==> src/rtl/fetch_unit.sv <==
// rtl/fetch_unit.sv - instruction fetch front end, one outstanding imem request, redirect and stall handling
module fetch_unit #(
  parameter logic [31:0] RESET_PC  = 32'h0000_0000,
  parameter logic [31:0] NOP_INSTR = 32'h0000_0013
) (
  input  logic        clk,
  input  logic        rst,
  input  logic        StallF,
  input  logic        PCSrcE,
  input  logic [31:0] PCTargetE,
  output logic        imem_req_valid,
  input  logic        imem_req_ready,
  output logic [31:0] imem_req_addr,
  input  logic        imem_rsp_valid,
  input  logic [31:0] imem_rsp_data,
  output logic [31:0] InstrFD,
  output logic [31:0] PCF_curr,
  output logic [31:0] PCPlus4FD,
  output logic        FetchValidF
);

  typedef enum logic [1:0] {
    S_IDLE,
    S_REQ,
    S_WAIT,
    S_VALID
  } state_t;

  state_t      r_state;
  state_t      w_state_nx;
  logic [31:0] r_pcf;
  logic [31:0] w_pcf_nx;
  logic        r_drop;
  logic        w_drop_nx;
  logic [31:0] r_instr;
  logic [31:0] w_instr_nx;
  logic [31:0] r_pcbuf;
  logic [31:0] w_pcbuf_nx;
  logic        w_hs;
  logic [31:0] w_target;

  assign w_hs     = (r_state == S_REQ) && imem_req_ready;
  assign w_target = PCTargetE & ~32'h0000_0003;

  always_comb begin
    w_state_nx = r_state;
    w_pcf_nx   = r_pcf;
    w_drop_nx  = r_drop;
    w_instr_nx = r_instr;
    w_pcbuf_nx = r_pcbuf;
    case (r_state)
      S_IDLE: begin
        w_state_nx = S_REQ;
      end
      S_REQ: begin
        if (PCSrcE) begin
          w_pcf_nx = w_target;
          if (w_hs) begin
            w_state_nx = S_WAIT;
            w_drop_nx  = 1'b1;
          end
        end else if (w_hs) begin
          w_state_nx = S_WAIT;
        end
      end
      S_WAIT: begin
        // A redirect either poisons the in-flight response or swallows the one arriving now.
        if (PCSrcE) begin
          w_pcf_nx = w_target;
          if (imem_rsp_valid) begin
            w_state_nx = S_REQ;
            w_drop_nx  = 1'b0;
          end else begin
            w_drop_nx  = 1'b1;
          end
        end else if (imem_rsp_valid) begin
          if (r_drop) begin
            w_drop_nx  = 1'b0;
            w_state_nx = S_REQ;
          end else begin
            w_instr_nx = imem_rsp_data;
            w_pcbuf_nx = r_pcf;
            w_pcf_nx   = r_pcf + 32'd4;
            w_state_nx = S_VALID;
          end
        end
      end
      S_VALID: begin
        if (PCSrcE) begin
          w_pcf_nx   = w_target;
          w_state_nx = S_REQ;
        end else if (!StallF) begin
          w_state_nx = S_REQ;
        end
      end
      default: begin
        w_state_nx = S_IDLE;
      end
    endcase
  end

  // Outputs are registered from next-state values so they line up with the state they describe.
  always_ff @(posedge clk) begin
    if (rst) begin
      r_state        <= S_IDLE;
      r_pcf          <= RESET_PC;
      r_drop         <= 1'b0;
      r_instr        <= NOP_INSTR;
      r_pcbuf        <= 32'd0;
      imem_req_valid <= 1'b0;
      imem_req_addr  <= RESET_PC;
      InstrFD        <= NOP_INSTR;
      PCF_curr       <= 32'd0;
      PCPlus4FD      <= 32'd4;
      FetchValidF    <= 1'b0;
    end else begin
      r_state        <= w_state_nx;
      r_pcf          <= w_pcf_nx;
      r_drop         <= w_drop_nx;
      r_instr        <= w_instr_nx;
      r_pcbuf        <= w_pcbuf_nx;
      imem_req_valid <= (w_state_nx == S_REQ);
      if (w_state_nx == S_REQ) begin
        imem_req_addr <= w_pcf_nx;
      end
      FetchValidF    <= (w_state_nx == S_VALID);
      InstrFD        <= (w_state_nx == S_VALID) ? w_instr_nx : NOP_INSTR;
      if (w_state_nx == S_VALID) begin
        PCF_curr  <= w_pcbuf_nx;
        PCPlus4FD <= w_pcbuf_nx + 32'd4;
      end
    end
  end

endmodule

==> config.mk <==
export PLATFORM = asap7
export DESIGN_NAME = fetch_unit
export DESIGN_NICKNAME = d
export VERILOG_FILES = /design/src/rtl/fetch_unit.sv
export SDC_FILE = /design/constraint.sdc
export NUM_CORES = 1
export LEC_CHECK = 0
export BUFFER_PORTS_ARGS = -buffer_cell BUFx2_ASAP7_75t_R
export CAP_MARGIN = 10
export CORE_MARGIN = 2.5
export CORE_UTILIZATION = 55
export CORNER = WC
export CTS_CLUSTER_SIZE = 10
export DETAILED_ROUTE_END_ITERATION = 10
export GPL_ROUTABILITY_DRIVEN = 0
export GPL_TIMING_DRIVEN = 0
export PLACE_DENSITY = 0.83
export SYNTH_ARGS = -nofsm -noshare
export SYNTH_HDL_FRONTEND = slang
export SYNTH_SLANG_ARGS = --single-unit
==> constraint.sdc <==
# times in ps, capacitances in fF
create_clock -name clk -period 610 [get_ports clk]
set_input_delay 30.5 -clock clk [delete_from_list [all_inputs] [get_ports clk]]
set_output_delay 30.5 -clock clk [all_outputs]
set_load 0.5 [all_outputs]
==> flow_metrics.env <==
export IMPL_setup_viol=0
export IMPL_final_max_slew_viol_count=0
export IMPL_cts_made_buffers=28
export IMPL_async_reset_ff_share_pct=0
export IMPL_clk_pin_slew_ps=25
export IMPL_wirelength_um=4774
export IMPL_cts_root_buffer="BUFx4"
export IMPL_ys_types=35
export IMPL_worst_slack_ps=4.027
export IMPL_ys_ff_latch=227
export IMPL_crit_fanout=10
export IMPL_drt_iter0_markers=320
export IMPL_tightest_slew_ps=157.3
export IMPL_netlist_top_cell_by_area="DFFHQNx1"
export IMPL_clkLatencyLatePin_ps=147
export IMPL_die_w_um=22.24
export IMPL_io_buffers=196
export IMPL_n_antenna_cell=0
export IMPL_yosysMostFrequentCell="DFFHQNx1"
export IMPL_yosys_top_cells_count="DFFHQNx1 (227), INVx1 (170), BUFx2 (127), AND2x2 (104), NAND2x1 (101)"
export IMPL_vias_per_cell=7.537
export IMPL_drive_gt1_share_pct=47.41
export IMPL_placed_cells=1646
export IMPL_syn2layout_area_growth_pct=21.20
export IMPL_endpoint_kind="flip-flop"
export IMPL_grt_max_degree=14
export IMPL_clock_path_buffers=3
export IMPL_synth_area_top_cells="DFFHQNx1 (40%), BUFx2 (5.7%), AND2x2 (5.6%), NAND2x1 (5.4%), OA21x2 (4.6%)"
export IMPL_tritoncts="done"
export IMPL_post_route_period_util_pct=99.34
export IMPL_leakagePower_nw=2773
export IMPL_worstReg2RegStart="r_state[1]$_SDFF_PP0_"
export IMPL_relSlewSlack_pct=50.85
export IMPL_ir_worst_vdd_mv=1.925
export IMPL_seq_area_frac_synth_pct=40.49
export IMPL_place_ws_ps=-11.04
export IMPL_ys_warn_count=1
export IMPL_ios=200
export IMPL_synth_cell_area_sq_um=163.5
export IMPL_ant_nets=0
export IMPL_crit_start="r_state[1]$_SDFF_PP0_"
export IMPL_worstSetupEndpoint="PCPlus4FD[9]$_SDFFE_PP0P_"
export IMPL_track_usage_pct=10.95
export IMPL_hold_path_class="in -> reg"
export IMPL_synth_cells=1324
export IMPL_syn_nets=1394
export IMPL_outcome="finished clean"
export IMPL_nets=1756
export IMPL_core_area_sq_um=292.1
export IMPL_power_per_cell_area_mw_per_mm2=3833
export IMPL_dieArea_sq_um=494.7
export IMPL_rrSetupSlack_ps=4
export IMPL_cts_sink_count=227
export IMPL_syn_area_per_cell_sq_um=0.1235
export IMPL_period_needed_ps=606.0
export IMPL_maxCapViolations=0
export IMPL_die_h_um=22.24
export IMPL_synth_ff_type="DFFHQNx1"
export IMPL_initial_utilization_pct=55.97
export IMPL_first_pass_iters=4
export IMPL_fmaxAchievable_mhz=1650
export IMPL_overflow=0
export IMPL_grt_pass1_vias=12150
export IMPL_arrival_ps=729
export IMPL_grt_pass1_wl_um=6971
export IMPL_required_ps=734
export IMPL_m4WireLength_um=701
export IMPL_cp_start_kind="flip-flop"
export IMPL_rr_worst_depth=12
export IMPL_remaining_drc_errors=0
export IMPL_nFillCells=1475
export IMPL_wl_m2_um=1624
export IMPL_clock_skew_ps=11.10
export IMPL_dr_wl_m3_um=2261
export IMPL_place_hpwl_um=3546
export IMPL_worstReg2RegEnd="PCPlus4FD[9]$_SDFFE_PP0P_"
export IMPL_vias=13780
export IMPL_yosys_area_top_type_share_pct=40.49
export IMPL_cts_htree_levels=1
export IMPL_std_cell_rows=63
export IMPL_final_cells=1828
export IMPL_critPathKind="reg -> reg"
export IMPL_post_drt_wl_per_cell_um=2.612
export IMPL_hold_viol=0
[flip-flops by register name (all words and copies together), names as in the netlist]
register,count
r_state,2
PCPlus4FD,30
r_pcf,32
r_drop,1
FetchValidF,1
InstrFD,32
r_instr,32
PCF_curr,32
r_pcbuf,32
imem_req_valid,1
imem_req_addr,32
[stage by stage]
stage | TNS, ps | power, mW | util (%) | hold slack (ps) | cell area [sq um]
after floorplan | 0 | 0.4581 | - | 57.79 | 163.5
after global placement | -41.29 | 0.4868 | 62.12 | 77.58 | 181.5
after detailed placement | -54.00 | 0.4878 | 62.12 | 77.78 | 181.5
after CTS | 0 | 0.7558 | 67.41 | 2.024 | 196.9
after global routing | -5.750 | 0.7761 | 67.84 | 0.2175 | 198.2
final | 0 | 0.7596 | 67.84 | 5.987 | 198.2
[what timing repair did]
item | CTS | global route
gates cloned | 0 | 1
setup buffers | 1 | 7
endpoints found under the setup margin | 12 | 48
resized for setup | 4 | 12
hold buffers | 122 | 5
endpoints found under the hold margin | 126 | 6
pin swaps | 1 | 4
[critical path, stage by stage (launching register included)]
cell and delay, ps:
DFFHQNx1 84, BUFx6f 39, INVx3 26, AND5x1 79
BUFx4f 50, AND2x2 42, AOI221x1 37, BUFx3 52
BUFx3 32, AND3x1 26, XOR2x2 49, OA211x2 36
BUFx2 26
[how the worst min path moves through the flow]
stage,start,endpoint,slack (ps),depth (start not counted)
4_1_cts,PCTargetE[24],r_pcf[24]$_SDFF_PP0_,2,6
2_1_floorplan,imem_rsp_valid,r_drop$_SDFFE_PP0P_,58,2
6_report,PCTargetE[18],imem_req_addr[18]$_SDFFE_PP0P_,6,6
3_5_place_dp,imem_req_addr[8]$_SDFFE_PP0P_,imem_req_addr[8]$_SDFFE_PP0P_,78,1
3_3_place_gp,imem_req_addr[8]$_SDFFE_PP0P_,imem_req_addr[8]$_SDFFE_PP0P_,78,1
5_1_grt,imem_rsp_data[4],r_instr[4]$_SDFF_PP1_,0.2,5
[report_power, final]
group          switching, mW  total [mW]  internal (mW)
clock                  0.121       0.270          0.149
sequential           0.00952       0.377          0.366
combinational         0.0576       0.113         0.0537
[logic make-up (layout without fill, tap and decap cells)]
family	Yosys count	count (layout)	share of synthesized area, %
xor+xnor	16	16	1.569
flops	227	227	40.49
compound gates	295	295	20.62
simple gates	475	475	26.35
buf+inv	311	689	10.98
[cells in the final DEF, fill, tap and decap left out, types with 3 or more instances in the layout]
| cell type | count |
|---|---|
| AND3x1 | 45 |
| AO221x1 | 11 |
| AOI21x1 | 25 |
| INVx1 | 170 |
| OA31x2 | 11 |
| NOR2x1 | 81 |
| OA211x2 | 57 |
| AND2x2 | 104 |
| BUFx3 | 13 |
| XOR2x2 | 6 |
| OR5x1 | 14 |
| NAND2x1 | 101 |
| OR2x2 | 19 |
| OR4x1 | 34 |
| AO32x1 | 8 |
| OA21x2 | 74 |
| BUFx6f | 5 |
| BUFx8 | 26 |
| DFFHQNx1 | 227 |
| AOI221x1 | 3 |
| NOR3x1 | 3 |
| AO22x1 | 5 |
| OR3x1 | 56 |
| OAI21x1 | 14 |
| AOI211x1 | 3 |
| XNOR2x2 | 10 |
| OAI22x1 | 8 |
| BUFx4f | 5 |
| AND5x1 | 7 |
| AO21x1 | 70 |
| BUFx4 | 3 |
| BUFx2 | 463 |
| AND4x1 | 7 |
[metal layers]
metal  vias to the layer above  part of all wire, %  track usage, %
M6                           4                0.042         0.02421
M2                        7149                   34           23.88
M7                           -                 0.10         0.08997
M4                         195                   15           4.007
M5                           6                  3.7           2.515
M3                        1336                   47           22.50
M1                        5087                    -               -
[cell type report]
| cell class | count | area, sq um | share of cell area, % |
|---|---|---|---|
| multi-input combinational | 786 | 79.40 | 40.07 |
| clock buffer | 46 | 6.401 | 3.230 |
| inverter | 173 | 7.625 | 3.848 |
| timing repair buffer | 332 | 24.22 | 12.22 |
| sequential | 227 | 66.19 | 33.40 |
| tap | 126 | 3.674 | 1.854 |
| buffer | 138 | 10.64 | 5.371 |
Note: power is estimated with default switching activity, not from simulation.
